This run uses the ASAP7 PDK with modified .lib files. The gates' delay, capacitance and power values were changed, so the results differ from those of the original ASAP7. The other PDK files (.lef, .gds, wire RC) are unchanged.

$ cat src/rtl/mem_access_ctrl.sv
// Memory-stage access sequencer for the RV32I pipeline: drives a req/ack data bus,
// freezes the pipeline while an access is outstanding, and builds strobes, lane data and extended load data.
module mem_access_ctrl #(
    parameter int DATA_WIDTH = 32,
    parameter int TIMEOUT    = 15
) (
    input  logic                  clk,
    input  logic                  rst_n,
    input  logic                  MemReadM,
    input  logic                  MemWriteM,
    input  logic [2:0]            Funct3M,
    input  logic [DATA_WIDTH-1:0] ALUResultM,
    input  logic [DATA_WIDTH-1:0] WriteDataM,
    input  logic                  ErrClr,
    output logic                  StallM,
    output logic                  KillW,
    output logic [DATA_WIDTH-1:0] DMRd,
    output logic                  MemErr,
    output logic                  mem_req,
    output logic                  mem_we,
    output logic [DATA_WIDTH-1:0] mem_addr,
    output logic [DATA_WIDTH-1:0] mem_wdata,
    output logic [3:0]            mem_wstrb,
    input  logic                  mem_ack,
    input  logic [DATA_WIDTH-1:0] mem_rdata
);

    localparam int CW = (TIMEOUT > 1) ? $clog2(TIMEOUT) : 1;
    localparam logic [CW-1:0] CNT_LAST = CW'(TIMEOUT - 1);

    typedef enum logic [1:0] {
        IDLE = 2'd0,
        REQ  = 2'd1,
        DONE = 2'd2
    } state_t;

    state_t        state_r;
    state_t        state_n_s;
    logic [CW-1:0] cnt_r;
    logic [2:0]    f3_r;
    logic [1:0]    alo_r;
    logic          kill_r;
    logic          access_s;
    logic          illegal_s;
    logic          start_s;
    logic          fault_s;
    logic          ack_s;
    logic          tmo_s;

    function automatic logic [3:0] lane_strb(input logic [2:0] f3, input logic [1:0] a);
        case (f3[1:0])
            2'b00:   lane_strb = 4'b0001 << a;
            2'b01:   lane_strb = 4'b0011 << {a[1], 1'b0};
            2'b10:   lane_strb = 4'b1111;
            default: lane_strb = 4'b0000;
        endcase
    endfunction

    function automatic logic [31:0] lane_wdata(input logic [2:0] f3, input logic [31:0] d);
        case (f3[1:0])
            2'b00:   lane_wdata = {4{d[7:0]}};
            2'b01:   lane_wdata = {2{d[15:0]}};
            default: lane_wdata = d;
        endcase
    endfunction

    function automatic logic [31:0] load_extend(input logic [2:0] f3, input logic [1:0] a,
                                                 input logic [31:0] w);
        logic [7:0]  b;
        logic [15:0] h;
        case (a)
            2'b00:   b = w[7:0];
            2'b01:   b = w[15:8];
            2'b10:   b = w[23:16];
            default: b = w[31:24];
        endcase
        h = a[1] ? w[31:16] : w[15:0];
        case (f3)
            3'b000:  load_extend = {{24{b[7]}}, b};
            3'b001:  load_extend = {{16{h[15]}}, h};
            3'b100:  load_extend = {24'h000000, b};
            3'b101:  load_extend = {16'h0000, h};
            default: load_extend = w;
        endcase
    endfunction

    assign access_s = MemReadM | MemWriteM;

    // Classify the M-stage access as illegal: conflicting strobes, bad size code or misalignment.
    always_comb begin
        illegal_s = 1'b0;
        if (MemReadM && MemWriteM) begin
            illegal_s = 1'b1;
        end else if (MemWriteM && Funct3M[2]) begin
            illegal_s = 1'b1;
        end else begin
            case (Funct3M)
                3'b000, 3'b100: illegal_s = 1'b0;
                3'b001, 3'b101: illegal_s = ALUResultM[0];
                3'b010:         illegal_s = (ALUResultM[1:0] != 2'b00);
                default:        illegal_s = 1'b1;
            endcase
        end
    end

    // Next-state, stall and per-cycle event strobes.
    always_comb begin
        state_n_s = state_r;
        StallM    = 1'b0;
        start_s   = 1'b0;
        fault_s   = 1'b0;
        ack_s     = 1'b0;
        tmo_s     = 1'b0;
        case (state_r)
            IDLE: begin
                if (access_s) begin
                    StallM = 1'b1;
                    if (illegal_s) begin
                        fault_s   = 1'b1;
                        state_n_s = DONE;
                    end else begin
                        start_s   = 1'b1;
                        state_n_s = REQ;
                    end
                end else begin
                    state_n_s = IDLE;
                end
            end
            REQ: begin
                StallM = 1'b1;
                // An ack in the last allowed cycle still completes the access normally.
                if (mem_ack) begin
                    ack_s     = 1'b1;
                    state_n_s = DONE;
                end else if (cnt_r == CNT_LAST) begin
                    tmo_s     = 1'b1;
                    state_n_s = DONE;
                end else begin
                    state_n_s = REQ;
                end
            end
            DONE: begin
                state_n_s = IDLE;
            end
            default: begin
                state_n_s = IDLE;
            end
        endcase
    end

    assign KillW = (state_r == DONE) & kill_r;

    // State register and ack-wait counter.
    always_ff @(posedge clk or negedge rst_n) begin
        if (!rst_n) begin
            state_r <= IDLE;
            cnt_r   <= '0;
        end else begin
            state_r <= state_n_s;
            if (start_s) begin
                cnt_r <= '0;
            end else if (state_r == REQ && !ack_s && !tmo_s) begin
                cnt_r <= cnt_r + {{(CW-1){1'b0}}, 1'b1};
            end else begin
                cnt_r <= cnt_r;
            end
        end
    end

    // Bus-side registers, loaded at access start and held stable until the access ends.
    always_ff @(posedge clk or negedge rst_n) begin
        if (!rst_n) begin
            mem_req   <= 1'b0;
            mem_we    <= 1'b0;
            mem_addr  <= '0;
            mem_wdata <= '0;
            mem_wstrb <= 4'b0000;
            f3_r      <= 3'b000;
            alo_r     <= 2'b00;
        end else if (start_s) begin
            mem_req   <= 1'b1;
            mem_we    <= MemWriteM;
            mem_addr  <= {ALUResultM[DATA_WIDTH-1:2], 2'b00};
            mem_wdata <= MemWriteM ? lane_wdata(Funct3M, WriteDataM) : 32'h0000_0000;
            mem_wstrb <= MemWriteM ? lane_strb(Funct3M, ALUResultM[1:0]) : 4'b0000;
            f3_r      <= Funct3M;
            alo_r     <= ALUResultM[1:0];
        end else if (ack_s || tmo_s) begin
            mem_req   <= 1'b0;
        end else begin
            mem_req   <= mem_req;
        end
    end

    // Load data for the W stage; a timed-out access returns zero.
    always_ff @(posedge clk or negedge rst_n) begin
        if (!rst_n) begin
            DMRd <= '0;
        end else if (ack_s && !mem_we) begin
            DMRd <= load_extend(f3_r, alo_r, mem_rdata);
        end else if (tmo_s) begin
            DMRd <= '0;
        end else begin
            DMRd <= DMRd;
        end
    end

    // Kill flag for the faulting writeback and the sticky error flag (set beats clear).
    always_ff @(posedge clk or negedge rst_n) begin
        if (!rst_n) begin
            kill_r <= 1'b0;
            MemErr <= 1'b0;
        end else begin
            if (fault_s || tmo_s) begin
                kill_r <= 1'b1;
            end else if (state_r == DONE) begin
                kill_r <= 1'b0;
            end else begin
                kill_r <= kill_r;
            end
            if (fault_s || tmo_s) begin
                MemErr <= 1'b1;
            end else if (ErrClr) begin
                MemErr <= 1'b0;
            end else begin
                MemErr <= MemErr;
            end
        end
    end

endmodule

$ cat config.mk
export PLATFORM = asap7
export DESIGN_NAME = mem_access_ctrl
export DESIGN_NICKNAME = d
export VERILOG_FILES = /design/src/rtl/mem_access_ctrl.sv
export SDC_FILE = /design/constraint.sdc
export NUM_CORES = 1
export LEC_CHECK = 0
export ABC_AREA = 1
export BC_NLDM_LIB_FILES = /design/modified/asap7sc7p5t_AO_RVT_FF_nldm_211120.lib /design/modified/asap7sc7p5t_INVBUF_RVT_FF_nldm_220122.lib /design/modified/asap7sc7p5t_OA_RVT_FF_nldm_211120.lib /design/modified/asap7sc7p5t_SIMPLE_RVT_FF_nldm_211120.lib /design/modified/asap7sc7p5t_SEQ_RVT_FF_nldm_220123.lib
export BUFFER_PORTS_ARGS = -buffer_cell BUFx3_ASAP7_75t_R
export CAP_MARGIN = 15
export CORE_ASPECT_RATIO = 0.7
export CORE_UTILIZATION = 46
export CORNER = BC
export CTS_CLUSTER_SIZE = 25
export DETAILED_ROUTE_END_ITERATION = 10
export PLACE_DENSITY = 0.72
export SYNTH_ARGS = -nofsm -noshare
export SYNTH_HDL_FRONTEND = slang
export SYNTH_SLANG_ARGS = --single-unit
export TNS_END_PERCENT = 10
$ cat constraint.sdc
# times in ps, capacitances in fF
create_clock -name clk -period 600 [get_ports clk]
set_clock_uncertainty 10 [all_clocks]
set_input_delay 30 -clock clk [delete_from_list [all_inputs] [get_ports clk]]
set_output_delay 30 -clock clk [all_outputs]
set_load 1 [all_outputs]
$ cat asap7_excerpts/config.mk
# Some lines of asap7/config.mk
# The design's config.mk overrides what is set with ?=.
export DONT_USE_CELLS          = *x1p*_ASAP7* *xp*_ASAP7*
export DONT_USE_CELLS          += SDF* ICG*
export MIN_ROUTING_LAYER       ?= M2
export MIN_CLK_ROUTING_LAYER   ?= M4
export MAX_ROUTING_LAYER       ?= M7
$ cat asap7_excerpts/tech.lef
# Some lines of asap7/lef/asap7_tech_1x_201209.lef
LAYER M1
  TYPE ROUTING ;
  DIRECTION VERTICAL ;
  PITCH 0.036 ;
  WIDTH 0.018 ;
END M1
LAYER M2
  TYPE ROUTING ;
  DIRECTION HORIZONTAL ;
  WIDTH 0.018 ;
  PITCH 0.045 0.036 ;
END M2
LAYER M3
  TYPE ROUTING ;
  DIRECTION VERTICAL ;
  PITCH 0.036 ;
  WIDTH 0.018 ;
END M3
LAYER M4
  TYPE ROUTING ;
  DIRECTION HORIZONTAL ;
  PITCH 0.048 ;
  WIDTH 0.024 ;
END M4
LAYER M5
  TYPE ROUTING ;
  DIRECTION VERTICAL ;
  PITCH 0.048 ;
  WIDTH 0.024 ;
END M5
LAYER M6
  TYPE ROUTING ;
  DIRECTION HORIZONTAL ;
  PITCH 0.064 ;
  WIDTH 0.032 ;
END M6
LAYER M7
  TYPE ROUTING ;
  DIRECTION VERTICAL ;
  PITCH 0.064 ;
  WIDTH 0.032 ;
  TYPE ROUTING ;
  DIRECTION VERTICAL ;
END M7
# Some lines of asap7/lef/asap7sc7p5t_28_R_1x_220121a.lef
SITE asap7sc7p5t
  CLASS CORE ;
  SIZE 0.054 BY 0.270 ;
END asap7sc7p5t
$ cat asap7_excerpts/setRC.tcl
# Some lines of asap7/setRC.tcl
# kohm/um and fF/um, for estimates until the routed wires are extracted.
set_layer_rc -layer M2 -resistance 4.62311E-02 -capacitance 1.84542E-01
set_layer_rc -layer M3 -resistance 3.63251E-02 -capacitance 1.53955E-01
set_layer_rc -layer M4 -resistance 2.03083E-02 -capacitance 1.89434E-01
set_layer_rc -layer M5 -resistance 1.93005E-02 -capacitance 1.71593E-01
set_layer_rc -layer M6 -resistance 1.18619E-02 -capacitance 1.76146E-01
set_layer_rc -layer M7 -resistance 1.25311E-02 -capacitance 1.47030E-01
set_wire_rc -signal -resistance 3.23151E-02 -capacitance 1.73323E-01
set_wire_rc -clock -resistance 5.13971E-02 -capacitance 1.44549E-01
$ cat asap7_excerpts/modified/cells.lib
/* Modified .lib (not the original ASAP7 values) */
/* Excerpt of the modified library that the flow read. Cells: for some kinds of gate, the type with
   the most instances after synthesis (run 1). Some cells of the worst setup path after layout (run
   1) are included. Some of that path's arcs have their delay table, with only the index points near
   the path's slews and loads. Of an arc's conditions, only those that set its delay on the path are
   kept. Further tables are examples, with their first few index points only. Units and nominal
   conditions, the same in each file, are given once. Other cells, attributes and tables are
   omitted. */
/* /design/modified/asap7sc7p5t_AO_RVT_FF_nldm_211120.lib (modified) */
library (asap7sc7p5t_AO_RVT_FF_nldm_211120) {
  delay_model : table_lookup;
  capacitive_load_unit (1,ff);
  leakage_power_unit : "1pW";
  time_unit : "1ps";
  voltage_unit : "1V";
  nom_voltage : 0.77;
  lu_table_template (delay_template_7x7_x1) {
    variable_1 : input_net_transition;
    variable_2 : total_output_net_capacitance;
  }
  cell (AO21x1_ASAP7_75t_R) {
    area : 0.08748;
    leakage_power () {
      value : 87.7562;
    }
    pin (Y) {
      direction : output;
      function : "(A1 * A2) + (B)";
      timing () {
        related_pin : "A1";
        timing_sense : positive_unate;
        timing_type : combinational;
        cell_rise (delay_template_7x7_x1) {
          index_1 ("5, 10, 20");
          index_2 ("0.72, 1.44, 2.88");
          values ( \
            "17.966, 21.2804, 27.2169", \
            "19.2453, 22.565, 28.4937", \
            "21.3633, 24.7438, 30.7355" \
          );
        }
      }
    }
    pin (A1) {
      direction : input;
      capacitance : 0.558007;
      rise_capacitance : 0.558007;
      fall_capacitance : 0.550437;
    }
    pin (A2) {
      direction : input;
      capacitance : 0.570756;
      rise_capacitance : 0.570756;
      fall_capacitance : 0.570601;
    }
    pin (B) {
      direction : input;
      capacitance : 0.571017;
      rise_capacitance : 0.564136;
      fall_capacitance : 0.571017;
    }
  }
}
/* /design/modified/asap7sc7p5t_INVBUF_RVT_FF_nldm_220122.lib (modified) */
library (asap7sc7p5t_INVBUF_RVT_FF_nldm_211120) {
  lu_table_template (delay_template_7x7_x1) {
    variable_1 : input_net_transition;
    variable_2 : total_output_net_capacitance;
  }
  cell (BUFx2_ASAP7_75t_R) {
    area : 0.0729;
    leakage_power () {
      value : 73.9318;
    }
    pin (Y) {
      direction : output;
      function : "A";
      timing () {
        related_pin : "A";
        timing_sense : positive_unate;
        timing_type : combinational;
        cell_fall (delay_template_7x7_x1) {
          index_1 ("20, 40");
          index_2 ("1.44, 2.88");
          values ( \
            "21.9719, 24.6591", \
            "27.7249, 30.5686" \
          );
        }
      }
    }
    pin (A) {
      direction : input;
      capacitance : 0.611665;
      rise_capacitance : 0.611665;
      fall_capacitance : 0.611308;
    }
  }
  cell (INVx1_ASAP7_75t_R) {
    area : 0.04374;
    leakage_power () {
      value : 18.5912;
    }
    pin (Y) {
      direction : output;
      function : "!A";
      timing () {
        related_pin : "A";
        timing_sense : negative_unate;
        timing_type : combinational;
        cell_rise (delay_template_7x7_x1) {
          index_1 ("20, 40, 80, 160");
          index_2 ("1.44, 2.88, 5.76");
          values ( \
            "16.0609, 22.3433, 32.9123", \
            "21.3868, 29.8026, 42.546", \
            "28.8984, 40.1168, 57.2726", \
            "39.3444, 54.2916, 77.7004" \
          );
        }
      }
    }
    pin (A) {
      direction : input;
      capacitance : 0.765762;
      rise_capacitance : 0.765719;
      fall_capacitance : 0.765762;
    }
  }
}
/* /design/modified/asap7sc7p5t_OA_RVT_FF_nldm_211120.lib (modified) */
library (asap7sc7p5t_OA_RVT_FF_nldm_211120) {
  lu_table_template (delay_template_7x7_x1) {
    variable_1 : input_net_transition;
    variable_2 : total_output_net_capacitance;
  }
  power_lut_template (power_template_7x7_x1) {
    variable_1 : input_transition_time;
    variable_2 : total_output_net_capacitance;
  }
  cell (OAI21x1_ASAP7_75t_R) {
    area : 0.11664;
    leakage_power () {
      value : 73.2597;
    }
    pin (Y) {
      direction : output;
      function : "(!A1 * !A2) + (!B)";
      timing () {
        related_pin : "B";
        timing_sense : negative_unate;
        timing_type : combinational;
        when : "(!A1 * A2)";
        cell_fall (delay_template_7x7_x1) {
          index_1 ("5, 10");
          index_2 ("0.72, 1.44, 2.88");
          values ( \
            "6.67163, 8.26585, 11.3268", \
            "8.09547, 9.74194, 12.7896" \
          );
        }
      }
      internal_power () {
        related_pin : "B";
        when : "(!A1 * A2)";
        rise_power (power_template_7x7_x1) {
          index_1 ("5, 10, 20");
          index_2 ("0.72, 1.44, 2.88");
          values ( \
            "0.851829, 0.8683, 0.891208", \
            "0.832095, 0.842034, 0.863035", \
            "0.832331, 0.839874, 0.847732" \
          );
        }
      }
    }
    pin (A1) {
      direction : input;
      capacitance : 1.32595;
      rise_capacitance : 1.32595;
      fall_capacitance : 1.31066;
    }
    pin (A2) {
      direction : input;
      capacitance : 1.15444;
      rise_capacitance : 1.15304;
      fall_capacitance : 1.15444;
    }
    pin (B) {
      direction : input;
      capacitance : 1.47541;
      rise_capacitance : 1.47475;
      fall_capacitance : 1.47541;
    }
  }
}
/* /design/modified/asap7sc7p5t_SIMPLE_RVT_FF_nldm_211120.lib (modified) */
library (asap7sc7p5t_SIMPLE_RVT_FF_nldm_250407) {
  lu_table_template (delay_template_7x7) {
    variable_1 : input_net_transition;
    variable_2 : total_output_net_capacitance;
  }
  power_lut_template (power_template_7x7) {
    variable_1 : input_transition_time;
    variable_2 : total_output_net_capacitance;
  }
  cell (AND3x1_ASAP7_75t_R) {
    area : 0.08748;
    cell_leakage_power : 56.7444;
    leakage_power () {
      value : 56.7444;
    }
    pin (Y) {
      direction : output;
      function : "(A * B * C)";
      timing () {
        related_pin : "A";
        timing_sense : positive_unate;
        timing_type : combinational;
        cell_rise (delay_template_7x7) {
          index_1 ("40, 80");
          index_2 ("2.88, 5.76");
          values ( \
            "33.2046, 42.1032", \
            "38.4512, 47.3222" \
          );
        }
      }
    }
    pin (A) {
      direction : input;
      capacitance : 0.685988;
      rise_capacitance : 0.685043;
      fall_capacitance : 0.685988;
    }
    pin (B) {
      direction : input;
      capacitance : 0.643069;
      rise_capacitance : 0.643069;
      fall_capacitance : 0.63134;
    }
    pin (C) {
      direction : input;
      capacitance : 0.677688;
      rise_capacitance : 0.677688;
      fall_capacitance : 0.665152;
    }
  }
  cell (NAND2x1_ASAP7_75t_R) {
    area : 0.08748;
    cell_leakage_power : 44.5439;
    leakage_power () {
      value : 44.5439;
    }
    pin (Y) {
      direction : output;
      function : "(!A) + (!B)";
      timing () {
        related_pin : "B";
        timing_sense : negative_unate;
        timing_type : combinational;
        cell_rise (delay_template_7x7) {
          index_1 ("5, 10, 20");
          index_2 ("0.72, 1.44");
          values ( \
            "6.54109, 8.72769", \
            "8.19406, 10.4122", \
            "10.5485, 13.482" \
          );
        }
      }
      internal_power () {
        related_pin : "B";
        rise_power (power_template_7x7) {
          index_1 ("5, 10");
          index_2 ("0.72, 1.44");
          values ( \
            "0.458416, 0.501197", \
            "0.418102, 0.455219" \
          );
        }
      }
    }
    pin (A) {
      direction : input;
      capacitance : 1.08977;
      rise_capacitance : 1.08977;
      fall_capacitance : 1.05576;
    }
    pin (B) {
      direction : input;
      capacitance : 1.09136;
      rise_capacitance : 1.08973;
      fall_capacitance : 1.09136;
    }
  }
  cell (NOR2x1_ASAP7_75t_R) {
    area : 0.08748;
    cell_leakage_power : 31.6523;
    leakage_power () {
      value : 31.6523;
    }
    pin (Y) {
      direction : output;
      function : "(!A * !B)";
      timing () {
        related_pin : "A";
        timing_sense : negative_unate;
        timing_type : combinational;
        cell_rise (delay_template_7x7) {
          index_1 ("5, 10, 20");
          index_2 ("0.72, 1.44, 2.88");
          values ( \
            "10.4339, 13.3389, 19.0207", \
            "12.3081, 15.3058, 21.016", \
            "14.7226, 18.2967, 24.6416" \
          );
        }
      }
    }
    pin (A) {
      direction : input;
      capacitance : 1.12212;
      rise_capacitance : 1.08433;
      fall_capacitance : 1.12212;
    }
    pin (B) {
      direction : input;
      capacitance : 1.13732;
      rise_capacitance : 1.13732;
      fall_capacitance : 1.1353;
    }
  }
  cell (OR2x2_ASAP7_75t_R) {
    area : 0.08748;
    cell_leakage_power : 95.0511;
    leakage_power () {
      value : 95.0511;
    }
    pin (Y) {
      direction : output;
      function : "(A) + (B)";
      timing () {
        related_pin : "A";
        timing_sense : positive_unate;
        timing_type : combinational;
        cell_rise (delay_template_7x7) {
          index_1 ("5, 10, 20");
          index_2 ("1.44, 2.88");
          values ( \
            "21.5684, 25.1249", \
            "23.925, 27.4723", \
            "28.3667, 31.9139" \
          );
        }
      }
    }
    pin (A) {
      direction : input;
      capacitance : 0.551154;
      rise_capacitance : 0.539051;
      fall_capacitance : 0.551154;
    }
    pin (B) {
      direction : input;
      capacitance : 0.54916;
      rise_capacitance : 0.54916;
      fall_capacitance : 0.548612;
    }
  }
  cell (TIEHIx1_ASAP7_75t_R) {
    area : 0.04374;
    cell_leakage_power : 0.882143;
    leakage_power () {
      value : 0.882143;
    }
    pin (H) {
      direction : output;
      function : "1";
    }
  }
  cell (XOR2x2_ASAP7_75t_R) {
    area : 0.16038;
    cell_leakage_power : 182.955;
    leakage_power () {
      value : 182.955;
    }
    pin (Y) {
      direction : output;
      function : "(A * !B) + (!A * B)";
      timing () {
        related_pin : "A";
        timing_sense : non_unate;
        timing_type : combinational;
        cell_rise (delay_template_7x7) {
          index_1 ("5, 10");
          index_2 ("1.44, 2.88, 5.76");
          values ( \
            "27.6957, 30.7953, 36.0718", \
            "29.4549, 32.5595, 37.8349" \
          );
        }
      }
    }
    pin (A) {
      direction : input;
      capacitance : 0.826536;
      rise_capacitance : 0.762537;
      fall_capacitance : 0.826536;
    }
    pin (B) {
      direction : input;
      capacitance : 0.897844;
      rise_capacitance : 0.897844;
      fall_capacitance : 0.892416;
    }
  }
}
/* /design/modified/asap7sc7p5t_SEQ_RVT_FF_nldm_220123.lib (modified) */
library (asap7sc7p5t_SEQ_RVT_FF_nldm_220123) {
  lu_table_template (delay_template_7x7) {
    variable_1 : input_net_transition;
    variable_2 : total_output_net_capacitance;
  }
  power_lut_template (passive_power_template_7x1) {
    variable_1 : input_transition_time;
  }
  cell (DFFASRHQNx1_ASAP7_75t_R) {
    area : 0.37908;
    leakage_power () {
      value : 240.245;
    }
    pin (QN) {
      direction : output;
      function : "IQN";
      timing () {
        related_pin : "CLK";
        timing_sense : non_unate;
        timing_type : rising_edge;
        cell_fall (delay_template_7x7) {
          index_1 ("10, 20");
          index_2 ("2.88, 5.76, 11.52");
          values ( \
            "66.6464, 79.9364, 101.375", \
            "70.5168, 83.8074, 105.242" \
          );
        }
      }
    }
    pin (CLK) {
      direction : input;
      capacitance : 0.558499;
      rise_capacitance : 0.558499;
      fall_capacitance : 0.558283;
      internal_power () {
        when : "(!D * !RESETN * !SETN * !QN)";
        rise_power (passive_power_template_7x1) {
          index_1 ("5, 10, 20");
          values ( \
            "0.34788, 0.342846, 0.337971" \
          );
        }
      }
    }
    pin (D) {
      direction : input;
      capacitance : 0.692006;
      rise_capacitance : 0.692006;
      fall_capacitance : 0.688767;
    }
    pin (RESETN) {
      direction : input;
      capacitance : 0.891229;
      rise_capacitance : 0.891229;
      fall_capacitance : 0.888336;
    }
    pin (SETN) {
      direction : input;
      capacitance : 1.29255;
      rise_capacitance : 1.28994;
      fall_capacitance : 1.29255;
    }
    ff (IQN,IQNN) {
      clear : "!SETN";
      clocked_on : "CLK";
      next_state : "!D";
      preset : "!RESETN";
    }
  }
}
(results with the modified .lib)
==> Word-level counts from Yosys, hierarchy flattened <==
Cells that the tools add are included.
{ "word_totals": {"inputBits": 105, "regBits": 113, "out_inout_bits": 105, "elab_cells": 92} }
{ "op_classes": {"n_addsub": 1, "n_shift": 2, "n_eq_ne": 14, "muxes": 38, "bitwise_logic": 2, "n_reduce_logical": 23} }
{ "op_table": {"columns": ["op", "n"], "rows": [
  ["$pmux 32 s4", 1],
  ["$mux 32", 3],
  ["$pmux 32 s2", 1],
  ["$pmux 8 s3", 1],
  ["$mux 1", 20],
  ["$mux 16", 1],
  ["$eq 3x3->1 const B", 4],
  ["$mux 4", 3],
  ["$pmux 4 s3", 1],
  ["$reduce_bool 2->1", 6],
  ["$mux 2", 4],
  ["$eq 2x1->1 const B", 3],
  ["$eq 2x2->1 const B", 3],
  ["$eq 3x1->1 const B", 2],
  ["$logic_not 2->1", 3],
  ["$logic_not 3->1", 2],
  ["$logic_and 1x1->1", 5],
  ["$add 4x1->4 const B", 1],
  ["$eq 4x4->1 const B", 1],
  ["$pmux 2 s2", 1],
  ["$reduce_or 2->1", 2],
  ["$shl 1x2->4 const A", 1],
  ["$shl 2x2->4 const A", 1],
  ["$eq 3x2->1 const B", 1],
  ["6 further kinds", 9]
]} }

==> Logic depth before layout (Yosys ltp) <==
Gate-level depths: netlist (run 1).
{ "depth": {"word_depth": 10, "depth_mapped": 10, "depth_no_buf": 8} }

==> Least setup slack after synthesis (run 1) <==
OpenSTA, ideal clock, no wires.
{ "synth_timing": {"path_type": "reg-to-reg", "start": "reg state_r[0]", "end": "reg DMRd[12]", "t_required_ps": 569.2, "path_buffers": 1, "period_less_slack_ps": 265.2, "t_arrival_ps": 234.3, "setup_ps": 20.8, "path_stages_with_launch": 9, "slack_ps": 334.8, "cell_sequence": "DFFASRHQNx1 -> INVx1 -> AND3x1 -> NAND2x2 -> INVx3 -> BUFx3 -> OA21x2 -> OAI21x1 -> NAND2x1"} }
{ "synth_via": {"elab_chain_len": 4, "word_cells_on_any_way": 6, "cone_classes": "eq/ne: 1; mux: 3; reduce/logical: 2"} }
{ "synth_rtl": {"columns": ["element", "line_no", "source"], "rows": [
  ["start: declaration", "37", "state_t state_r;"],
  ["start signal: assignment", "159", "state_r <= state_n_s;"],
  ["$eq 2x1->1 (*)", "114", "case (state_r)"],
  ["$mux 1", "114", null],
  ["$logic_and 1x1->1", "199", "end else if (ack_s && !mem_we) begin"],
  ["$mux 32 / $reduce_bool 2->1 (equally long branches)", null, null],
  ["end signal: assignment", "200", "DMRd <= load_extend(f3_r, alo_r, mem_rdata);"],
  ["end signal: assignment", "204", "DMRd <= DMRd;"],
  ["end: declaration", "17", "output logic [DATA_WIDTH-1:0] DMRd,"]
]} }
Every way passes the cells marked *; elsewhere a longest branch is shown, timed or not.
A chain may end at the register's enable or synchronous reset.

==> Final worst setup path (run 1) <==
{ "layout_timing": {"start": "reg state_r[0]", "end": "reg DMRd[14]"} }
Same word-level chain as after synthesis.

==> The excerpt's cells in the synthesized netlist (run 1) <==
{ "synth_cell_usage": {"columns": ["cell_type", "n", "area_um2"], "rows": [
  ["OAI21x1", 207, 24.144],
  ["INVx1", 163, 7.130],
  ["NAND2x1", 131, 11.460],
  ["DFFASRHQNx1", 113, 42.836],
  ["AO21x1", 34, 2.974],
  ["AND3x1", 30, 2.624],
  ["BUFx2", 25, 1.822],
  ["NOR2x1", 5, 0.437],
  ["XOR2x2", 2, 0.321],
  ["OR2x2", 1, 0.087],
  ["TIEHIx1", 1, 0.044],
  ["types not in the excerpt (16)", 98, 10.425],
  ["all cells", 810, 104.305]
]} }

==> Worst setup path after layout (run 1), arc by arc <==
With extracted wires. A load is pins plus wire; the timer also models wire resistance, so a delay can differ from the table's value at that load.
{ "layout_launch": {"path_type": "reg-to-reg", "launch_clk_at_ps": 75.9} }
{ "layout_path_arcs": {"columns": ["cell_type", "pins", "edges", "input_wire_delay_ps", "in_slew_ps", "load_fF", "cell_delay_ps", "out_arrival_ps"], "rows": [
  ["DFFASRHQNx1", "CLK->QN", "rise->fall", 0.0, 13.2, 5.17, 77.9, 153.8],
  ["INVx1", "A->Y", "fall->rise", 1.0, 55.1, 2.90, 33.7, 188.5],
  ["AND3x1", "A->Y", "rise->rise", 0.3, 41.9, 4.56, 37.9, 226.6],
  ["NAND2x2", "B->Y", "rise->fall", 1.7, 37.0, 13.45, 27.1, 255.4],
  ["INVx3", "A->Y", "fall->rise", 2.3, 42.9, 34.22, 61.5, 319.2],
  ["OA21x2", "B->Y", "rise->rise", 10.8, 113.7, 0.62, 27.5, 357.5],
  ["BUFx2", "A->Y", "rise->rise", 0.0, 10.0, 1.59, 17.6, 375.1],
  ["OAI21x1", "B->Y", "rise->fall", 0.2, 9.8, 0.94, 8.5, 383.8],
  ["BUFx2", "A->Y", "fall->fall", 0.1, 21.2, 1.30, 22.0, 406.0],
  ["NAND2x1", "B->Y", "fall->rise", 0.1, 8.5, 0.66, 7.5, 413.6],
  ["BUFx2", "A->Y", "rise->rise", 0.0, 15.1, 0.85, 17.9, 431.6]
]} }
{ "layout_path_end": {"t_arrival_ps": 431.7, "t_required_ps": 648.3, "slack_ps": 216.7} }

(results with the modified .lib)
==> summary.md, run 1 <==
| Metric | Value |
|---|---|
| Status | complete, no violations |
| Switch Pwr | about 0.76 mW |
| Starting density of the core | between 40 and 50% |
| Synth warnings | 1 |
| Area leader, netlist | DFFASRHQNx1 |
| Hold_sp | Funct3M[1] |
| First-pass GRT wire length | 4.26 mm |
| Total CTS buffers | 17 |
| Worst setup EP type | register |
| Crit Path Class | register to register |
| Die Ht | approximately 15 µm |
| Number of synthesized register bits | between 100 and 150 |
| Asr flop ratio synth | 100% |
| DP HPWL | roughly 1.8 mm |
| CTS tree | done |
| Internal Pwr Total | around 1.3 mW |
| Hold path cells | 4 |
| Clock period minus worst slack | between 300 and 400 ps |
| Diode count | 0 |
| Nets | approximately 1500 |
| Final WL | 2.78 mm |
| R2R depth | 10 |
| Reg-to-reg startpoint | state_r[0]$_DFF_PN0_ |
| Htree depth | 4 |
| Hold Crit Class | input port to register |
| Unrepaired setup endpoints after global routing | false |
| PwrDens | approximately 14000 mW/mm² |
| Vias in the first global route | 8751 |
| Total number of vias | approximately 9500 |
| Final worst-path cycle share | a little under two thirds |
| Clock Latency Late Sink | 76 ps |
| Crit Path Max Fanout | 24 |
| Max Cap Viol | 0 |
| Largest net degree at the start of global routing | slightly below 80 |
| Final WS setup | approximately 220 ps |
| Hold buffer count at CTS | 243 |
| Netlist Area Pre-Place | ~100 µm² |
| Logic pwr share | 56.0% |
| Layout area overhead | 48.5% |
| Reg2reg end | DMRd[14]$_DFFE_PN0P_ |
| Sequential Power Share | around 25% |
| Max clock buf depth | 2 |
| Setup TNS Final | 0 ps |
| Worst slew margin | 25.1% |
| Die Wd | approximately 20 µm |
| Drt initial violations | 184 |
| Worst slew pin tran | ~240 ps |
| Synth top area share | ~41% |
| CP Buf/Inv Count | 5 |
| Fmax | between 2000 and 3000 MHz |
| Sinks on Clock Net | 113 |
| Unique masters post-synth | 27 |
| Sequential share of the synthesized area | a little over 40% |
| Ports | between 200 and 250 |
| Top delay family on crit path | buffers and inverters |
| Post-Synthesis Cells | 810 |
| Sw Ratio | between 30% and 40% |
| Total grt overflow | 0 |
| Post-Place Worst Slack | between 150 and 200 ps |
| Startpoint types | register |
| Mapped Avg Cell Area | about 0.13 µm² |
| Remaining DRCs | 0 |
| Share of cells above drive strength 1 | a little over two fifths |
| Critical path, cell by cell | INVx1 -> AND3x1 -> NAND2x2 -> INVx3 -> OA21x2 -> BUFx2 -> OAI21x1 -> BUFx2 -> NAND2x1 -> BUFx2 |
| Worst Path Arrival | roughly 430 ps |
| RD Place Congestion | approximately 0.58 |
| Post-detailed-route count of antenna-violating nets | 0 |
| CP max stage cell | DFFASRHQNx1 |
| TritonRoute pass-1 iters | 4 |
| Worst hold endpoint | mem_wdata[17]$_DFFE_PN0P_ |
| Core area | 223 µm² |
| Setup bufs post-CTS | 0 |
| Post-synth top flop | DFFASRHQNx1 |
| DR WL/cell | between 1.5 and 2 µm |
| Clock transition at the registers of the reported paths | between 10 and 15 ps |
| Gr usage total | ~11% |
| Final Setup Violations | 0 |
| Synth top area cells | DFFASRHQNx1 (41%), OAI21x1 (23%), NAND2x1 (11%) |
| Root Buffer | BUFx4 |
| Clock network power share | between 10% and 20% |
| DR vias/cell | between 6 and 7 |
| Peak VDD IR | around 0.004 V |
| P_leak | 70.5 nW |
| R2r setup slk | 217 ps |
| Most frequent CP cell | BUFx2 |
| Die footprint | just under 300 µm² |
| Hold Vio Cnt, Final | 0 |
| Row count | 46 |
| Fillers | around 1200 |
| Final max-slew violation count | 0 |
| CP max stage delay | between 70 and 80 ps |
| Critical path required time | 648 ps |
| Port Buf Inserts | slightly above 200 |
| Post_cts resized | 0 |
-- worst max path at each step --
stage	cells after the start	startpoint	to	slack, ps
global route	10	state_r[0]$_DFF_PN0_	DMRd[14]$_DFFE_PN0P_	205
CTS	10	state_r[0]$_DFF_PN0_	DMRd[14]$_DFFE_PN0P_	227
detailed placement	10	Funct3M[1]	mem_addr[18]$_DFFE_PN0P_	193
global placement	10	Funct3M[1]	mem_wdata[21]$_DFFE_PN0P_	193
floorplan	8	state_r[0]$_DFF_PN0_	DMRd[12]$_DFFE_PN0P_	335
finish	10	state_r[0]$_DFF_PN0_	DMRd[14]$_DFFE_PN0P_	217
-- synthesized netlist by cell type (all sizes together), types with 2 or more instances --
cell type / n
OAI21: 207
INV: 168
NAND2: 135
DFFASRHQN: 113
BUF: 50
AO21: 34
AND3: 30
AND2: 28
OA21: 19
AOI21: 5
NOR2: 5
NAND3: 4
AOI22: 3
OA211: 2
XOR2: 2
-- through the flow --
stage	instances	area, µm²	hold slack [ps]	util, %	power (mW)
after floorplan	923	109	-3.33	-	1.32
after global placement	1178	126	34.6	56.7	1.59
after detailed placement	1178	126	34.8	56.7	1.60
after CTS	1452	149	-29.8	67.1	2.10
after global routing	1527	155	0.550	69.6	2.18
final	1527	155	2.75	69.6	2.11
-- worst reg2reg max path, stage by stage, from the launching register on --
cell,delay (ps)
DFFASRHQNx1,78
INVx1,35
AND3x1,38
NAND2x2,29
INVx3,64
OA21x2,38
BUFx2,18
OAI21x1,9
BUFx2,22
NAND2x1,8
BUFx2,18
-- state kept, by name, summed over array words and instances (netlist names) --
register	cells
MemErr	1
mem_we	1
alo_r	2
state_r	2
mem_req	1
mem_wstrb	4
DMRd	32
kill_r	1
mem_wdata	32
cnt_r	4
f3_r	3
mem_addr	30
-- cells by family (layout without fill, tap and decap cells) --
family	after synthesis	after routing	share of synthesized area, %
AOI/OAI and AO/OA	272	272	29.4
xor gates and xnor gates	2	2	0.308
buffers and inverters	218	730	11.6
DFF	113	113	41.1
other	2	115	0.0839
and+or+nand+nor	203	203	17.5
-- cells in the final DEF (no fill, tap or decap), types with 4 or more instances in the layout --
master       netlist  layout
INVx1            163     163
DFFASRHQNx1      113     113
NAND2x1          131     129
INVx3              3       8
AO21x1            34      34
NAND2x2            4       6
OAI21x1          207     207
BUFx10             0      16
AND3x1            30      30
OA21x2            19      19
BUFx2             25     320
AOI21x1            5       5
INVx2              2       4
NOR2x1             5       5
BUFx3             17     210
TIEHIx1            1     113
AND2x2            28      28
NAND3x1            4       4
-- cell type report --
cell class | count | area [µm²] | share of cell area, %
clock buffer | 24 | 5.06 | 3.27
clock inverter | 7 | 0.481 | 0.311
inverter | 168 | 7.46 | 4.82
multi-input combinational | 477 | 49.4 | 31.9
sequential | 113 | 42.8 | 27.7
tap | 92 | 2.68 | 1.73
tie | 115 | 5.03 | 3.25
timing repair buffer | 531 | 42.0 | 27.1
-- power by group through the flow --
stage | clock, mW | sequential, mW | combinational [mW]
floorplan | 0 | 0.516 | 0.802
global placement | 0 | 0.529 | 1.06
detailed placement | 0 | 0.531 | 1.07
CTS | 0.409 | 0.524 | 1.17
global route | 0.418 | 0.530 | 1.23
finish | 0.407 | 0.524 | 1.18
-- metal layers --
metal	vias to the layer above	routed length [µm]	track usage [%]	part of all wire, %
M7	-	2	0	0.072
M4	136	322	4.21	12
M2	5083	1040	26.8	37
M5	2	111	3.31	4.0
M3	663	1300	21.3	47
M6	2	0	0	0
M1	3644	-	-	-
No activity file was read; power rests on OpenSTA's default activity.
==> run 2: changes to the inputs <==
clock period = 400 ps   (was 600 ps; I/O delays follow)
(results with the modified .lib)
==> run 2 against run 1 <==
Effect of this change:
- the flow now finishes with violations (negative hold slack)
- sequential share of layout area decreased by 1.3 points
- sequential power increased by 50%
- maximum frequency increased by 3.9%
- critical path depth unchanged
- critical endpoint is now DMRd[9]$_DFFE_PN0P_
- highest routed layer unchanged
- critical path type unchanged
- clock power increased by 60%
- via count increased by 5.9%
- clock-buffer cell count decreased by 1
==> summary.md, run 2 (synthesized netlist as in run 1, its figures left out) <==
| Metric | Value |
|---|---|
| Core area | 223 µm² (unchanged) |
| Die footprint | 292 µm² (unchanged) |
| Sequential Power Share | 23.8% (-1.0 points) |
| Nets | 1618 (+5.9%) |
| Final max-slew violation count | 0 (unchanged) |
| Final Setup Violations | 0 (unchanged) |
| First-pass GRT wire length | 4.26 mm (-0.12%) |
| Clock network power share | 19.8% (+0.6 points) |
| Setup bufs post-CTS | 0 (unchanged) |
| Vias in the first global route | 8688 (-0.72%) |
| Post_cts resized | 0 (unchanged) |
| Hold Vio Cnt, Final | 2 (+2) |
| Ports | 210 (unchanged) |
| Starting density of the core | 46.8% (unchanged) |
| Crit Path Class | register to register |
| Failing checks | negative hold slack |
| Max clock buf depth | 2 (unchanged) |
| Worst slew margin | 13.1% (-12 points) |
| Final worst-path cycle share | 92.2% (+28 points) |
| RD Place Congestion | 0.590 (+2.5%) |
| Port Buf Inserts | 207 (unchanged) |
| Setup TNS Final | 0 ps (unchanged) |
| Clock period minus worst slack | 369 ps (-14.4 ps) |
| Die Ht | 14.6 µm (unchanged) |
| DR WL/cell | 1.83 µm (+0.52%) |
| Fillers | 1101 (-7.4%) |
| PwrDens | 20300 mW/mm² (+49%) |
| Die Wd | 20.0 µm (unchanged) |
| Clock transition at the registers of the reported paths | 15 ps (+2 ps) |
| Worst slew pin tran | 278 ps (+38.4 ps) |
| Startpoint types | register |
| Htree depth | 4 (unchanged) |
| Biggest registers after layout | DMRd (32), mem_wdata (32), mem_addr (30) |
| Drt initial violations | 173 (-6.0%) |
| Crit Path Max Fanout | 24 (unchanged) |
| Post-DP Area | 127 µm² (+0.67%) |
| Status | complete, but fails checks |
| Total number of vias | 10100 (+5.9%) |
| Sw Ratio | 36.0% (-0.14 points) |
| Final WL | 2.96 mm (+6.5%) |
| TritonRoute pass-1 iters | 3 (-1) |
| DR vias/cell | 6.24 (about the same) |
| Switch Pwr | 1.19 mW (+55%) |
| Worst setup EP type | register |
| Clock Latency Late Sink | 78 ps (+2 ps) |
| Commonest non-fill, non-tap cell in the layout | BUFx2 |
| Layout area overhead | 55.5% |
| Final instance area | 162 µm² (+4.7%) |
| Total grt overflow | 0 (unchanged) |
| Hold Crit Class | input port to asynchronous set/reset pin |
| Highest-count cells in the layout ignoring fill and taps | BUFx2 (403), BUFx3 (213), OAI21x1 (207) |
| Worst Path Arrival | 417 ps (-14 ps) |
| Hold Slack | -1.49 ps (-4.24 ps) |
| Largest net degree at the start of global routing | 85 (+10%) |
| Placed Cells | 1185 (+0.59%) |
| Share of cells above drive strength 1 | 46.9% (+3.4 points) |
| Unrepaired setup endpoints after global routing | false |
| Sinks on Clock Net | 113 (unchanged) |
| DP HPWL | 1.84 mm (+1.9%) |
| Post-detailed-route count of antenna-violating nets | 0 (unchanged) |
| CTS tree | done |
| Root Buffer | BUFx4 |
| Row count | 46 (unchanged) |
| Logic pwr share | 56.4% (+0.4 points) |
| P_leak | 75.4 nW (+7.0%) |
| R2r setup slk | 31 ps (-186 ps) |
| Fmax | 2710 MHz (+3.9%) |
| Total CTS buffers | 17 (unchanged) |
| Cell Count, Final, Fillers Out | 1618 (+6.0%) |
| Critical path required time | 448 ps (-200 ps) |
| Remaining DRCs | 0 (unchanged) |
| Internal Pwr Total | 2.11 mW (+56%) |
| Diode count | 0 (unchanged) |
| Max Cap Viol | 0 (unchanged) |
| Peak VDD IR | 0.00705 V (+77%) |
| Gr usage total | 11.4% (+0.032 points) |
-- run 2: changes by cell type in the layout (fill, tap and decap cells not counted), sizes merged --
cell  change
BUF      +89
INV       +2
-- run 2: cell type report --
cell class,count,area (µm²),area share (%)
tie,115,5.03,3.10
tap,92,2.68,1.65
clock buffer,23,5.26,3.24
multi-input combinational,477,49.4,30.4
clock inverter,9,0.729,0.449
sequential,113,42.8,26.4
inverter,168,7.46,4.60
timing repair buffer,621,48.9,30.1
-- run 2: critical path, cell delays in order (launching register included) --
cell,delay (ps)
DFFASRHQNx1,75
INVx1,31
AND3x1,34
NAND2x2,23
INVx3,58
OA21x2,28
BUFx2,17
OAI21x1,9
BUFx2,22
NAND2x1,8
BUFx2,19
-- run 2: timing repair --
action                                  in CTS  in global routing
hold endpoints to repair                   160                 65
endpoints found under the setup margin       0                  0
hold buffers                               244                157
-- run 2: per-layer routing --
metal	wire length, µm	GRT usage (%)
M2	1070	27.5
M3	1400	21.2
M4	371	4.08
M5	111	2.97
M6	0	0
M7	4	0
-- run 2: metrics by stage --
stage | utilization (%) | setup WS [ps] | power (mW) | hold slack, ps
5_1_grt | 72.9 | 23.0 | 3.39 | -0.871
4_1_cts | 67.7 | 42.5 | 3.22 | -43.0
2_1_floorplan | - | 135 | 1.98 | -13.3
6_report | 72.9 | 31.1 | 3.30 | -1.49
3_5_place_dp | 57.0 | 91.2 | 2.40 | 17.1
3_3_place_gp | 57.0 | 95.6 | 2.39 | 16.9
-- run 2: power by group through the flow --
| stage | registers, mW | logic (mW) | clock network, mW |
|---|---|---|---|
| after global routing | 0.792 | 1.93 | 0.671 |
| final | 0.784 | 1.86 | 0.652 |
| after detailed placement | 0.794 | 1.61 | 0 |
| after CTS | 0.784 | 1.78 | 0.656 |
| after floorplan | 0.773 | 1.20 | 0 |
| after global placement | 0.791 | 1.60 | 0 |
-- run 2: path summary, 6_finish.rpt --
check,start,end,depth (start not counted)
max,state_r[0]$_DFF_PN0_,DMRd[9]$_DFFE_PN0P_,10
min,rst_n,mem_addr[21]$_DFFE_PN0P_,5
max reg2reg,state_r[0]$_DFF_PN0_,DMRd[9]$_DFFE_PN0P_,10
min reg2reg,mem_wdata[21]$_DFFE_PN0P_,mem_wdata[21]$_DFFE_PN0P_,3
max in group asynchronous,rst_n,mem_addr[15]$_DFFE_PN0P_,6
min in group clk,ALUResultM[4],mem_addr[4]$_DFFE_PN0P_,7
==> run 3: changes to the inputs <==
==> constraint.sdc (replaced) <==
# times in ps, capacitances in fF
create_clock -name clk -period 400 [get_ports clk]
set_clock_uncertainty 10 [all_clocks]
set_input_delay 80 -clock clk [delete_from_list [all_inputs] [get_ports clk]]
set_output_delay 80 -clock clk [all_outputs]
set_load 1 [all_outputs]
(results with the modified .lib)
==> run 3 against run 2 <==
Effect of this change:
- sequential cell count stayed put
- cell area is 17% lower
- highest routed layer is now M5
- die area stayed put
- sequential share of layout area is 5.5 points higher
- clock-buffer cell count is 1 higher
- first-iteration DRC count stayed put
- clock power is 1% higher
- register-to-register slack better by 36 ps
- the run now ends clean
- maximum frequency is 11% higher
- worst setup slack better by 36 ps
- utilization is 13 points lower
==> summary.md, run 3 (synthesized netlist as in run 1, its figures left out) <==
| Metric | Value |
|---|---|
| Status | complete, no violations |
| Die footprint | 292 µm² (unchanged) |
| CP Buf/Inv Count | 1 (-4) |
| Hold Slack | 3.20 ps (+4.70 ps) |
| Worst slew pin tran | 251 ps (-26.7 ps) |
| Remaining DRCs | 0 (unchanged) |
| Core area | 223 µm² (unchanged) |
| CP max stage cell | DFFASRHQNx1 |
| DR WL/cell | 1.97 µm (+7.4%) |
| Crit Path Class | register to register |
| Htree depth | 4 (unchanged) |
| Ports | 210 (unchanged) |
| Diode count | 0 (unchanged) |
| Fillers | 1233 (+12%) |
| Commonest non-fill, non-tap cell in the layout | BUFx3 |
| Worst setup EP type | register |
| Unrepaired setup endpoints after global routing | false |
| Final max-slew violation count | 0 (unchanged) |
| Gr usage total | 10.2% (-1.2 points) |
| Final WL | 2.43 mm (-18%) |
| Layout area overhead | 28.8% |
| TritonRoute pass-1 iters | 4 (+1) |
| Drt initial violations | 173 (unchanged) |
| Hold Crit Class | input port to register |
| Root Buffer | BUFx4 |
| Top delay family on crit path | simple AND/OR/NAND/NOR gates |
| CTS tree | done |
| Final worst-path cycle share | 83.2% (-9.0 points) |
| Worst slew margin | 21.5% (+8.4 points) |
| Max clock buf depth | 2 (unchanged) |
| Peak VDD IR | 0.00551 V (-22%) |
| Critical path, cell by cell | NOR2x1 -> NAND3x1 -> INVx1 -> NAND2x1 -> AND2x2 -> NAND2x1 -> NAND2x1 |
| Biggest registers after layout | DMRd (32), mem_wdata (32), mem_addr (30) |
| Nets | 1235 (-24%) |
| Max Cap Viol | 0 (unchanged) |
| DP HPWL | 1.83 mm (-0.20%) |
| Placed Cells | 1187 (+0.17%) |
| Most frequent CP cell | NAND2x1 |
| Post-detailed-route count of antenna-violating nets | 0 (unchanged) |
| Die Wd | 20.0 µm (unchanged) |
| Fmax | 3000 MHz (+11%) |
| DR vias/cell | 6.48 (+3.9%) |
| Clock transition at the registers of the reported paths | 14 ps (about the same) |
| P_leak | 59.8 nW (-21%) |
| Clock period minus worst slack | 333 ps (-36.1 ps) |
| First-pass GRT wire length | 3.79 mm (-11%) |
| Cell Count, Final, Fillers Out | 1235 (-24%) |
| Die Ht | 14.6 µm (unchanged) |
| PwrDens | 22700 mW/mm² (+12%) |
| Critical path required time | 446 ps (-2 ps) |
| Worst Path Arrival | 379 ps (-38 ps) |
| Total number of vias | 7998 (-21%) |
| Share of cells above drive strength 1 | 29.1% (-18 points) |
| Starting density of the core | 46.8% (unchanged) |
| Total CTS buffers | 17 (unchanged) |
| Final Core Density | 60.4% (-13 points) |
| Port Buf Inserts | 207 (unchanged) |
| Sinks on Clock Net | 113 (unchanged) |
| CP max stage delay | 72 ps (-3 ps) |
| Vias in the first global route | 7208 (-17%) |
| Total grt overflow | 0 (unchanged) |
| Highest-count cells in the layout ignoring fill and taps | BUFx3 (216), OAI21x1 (207), INVx1 (163) |
| Hold Vio Cnt, Final | 0 (-2) |
| Final Setup Violations | 0 (unchanged) |
| RD Place Congestion | 0.578 (-2.0%) |
| Clock Latency Late Sink | 77 ps (about the same) |
| Crit Path Max Fanout | 32 (+33%) |
| Startpoint types | register |
| Largest net degree at the start of global routing | 77 (-9.4%) |
| Row count | 46 (unchanged) |
| Setup TNS Final | 0 ps (unchanged) |
## run 3: per-layer routing
| metal | track usage [%] | part of all wire (%) | wire length (µm) |
|---|---|---|---|
| M7 | 0 | 0 | 0 |
| M6 | 0 | 0 | 0 |
| M5 | 3.86 | 5.7 | 138 |
| M4 | 4.13 | 11 | 263 |
| M3 | 16.8 | 41 | 1000 |
| M2 | 25.8 | 42 | 1030 |
## run 3: final cells by class
cell class	count	area [µm²]	share of cell area, %
Clock inverter	8	0.656	0.488
Clock buffer	24	5.42	4.04
Inverter	168	7.46	5.55
Tap cell	92	2.68	2.00
Tie cell	115	5.03	3.74
Multi-Input combinational cell	477	49.4	36.7
Sequential cell	113	42.8	31.9
Timing Repair Buffer	238	20.9	15.6
## run 3: power by group
group          switching [mW]  leakage, nW  internal (mW)
combinational           0.798         39.3          0.806
clock                   0.219         4.73          0.441
sequential             0.0923         15.8          0.691
## run 3: metrics by stage
step / power [mW] / worst slack, ps / area (µm²)
after floorplan: 1.98 / 135 / 109
after global placement: 2.39 / 55.8 / 127
after detailed placement: 2.40 / 53.1 / 127
after CTS: 3.06 / 76.3 / 133
after global routing: 3.15 / 58.0 / 134
final: 3.05 / 67.1 / 134
## run 3: worst paths after layout
path | startpoint | to | slack [ps] | depth (start not counted)
worst max-delay path | cnt_r[1]$_DFFE_PN0P_ | DMRd[24]$_DFFE_PN0P_ | 67 | 7
worst min register to register | mem_req$_DFFE_PN0P_ | mem_req$_DFFE_PN0P_ | 43 | 1
max in group asynchronous | rst_n | mem_wdata[11]$_DFFE_PN0P_ | 273 | 3
worst max register to register | cnt_r[1]$_DFFE_PN0P_ | DMRd[24]$_DFFE_PN0P_ | 67 | 7
worst min-delay path | ALUResultM[29] | mem_addr[29]$_DFFE_PN0P_ | 3 | 3
min in group asynchronous | rst_n | DMRd[9]$_DFFE_PN0P_ | 6 | 2
## run 3: tightest hold or removal path, delay by kind of cell
family / cells / cell delay [ps]
buffers and inverters: 2 / 21
AOI/OAI and AO/OA: 1 / 7
## run 3: timing repair
item | CTS | global route
hold buffers | 3 | 13
resized for setup | 0 | 0
endpoints found under the hold margin | 23 | 13
setup endpoints to repair | 0 | 0
setup buffers | 0 | 0
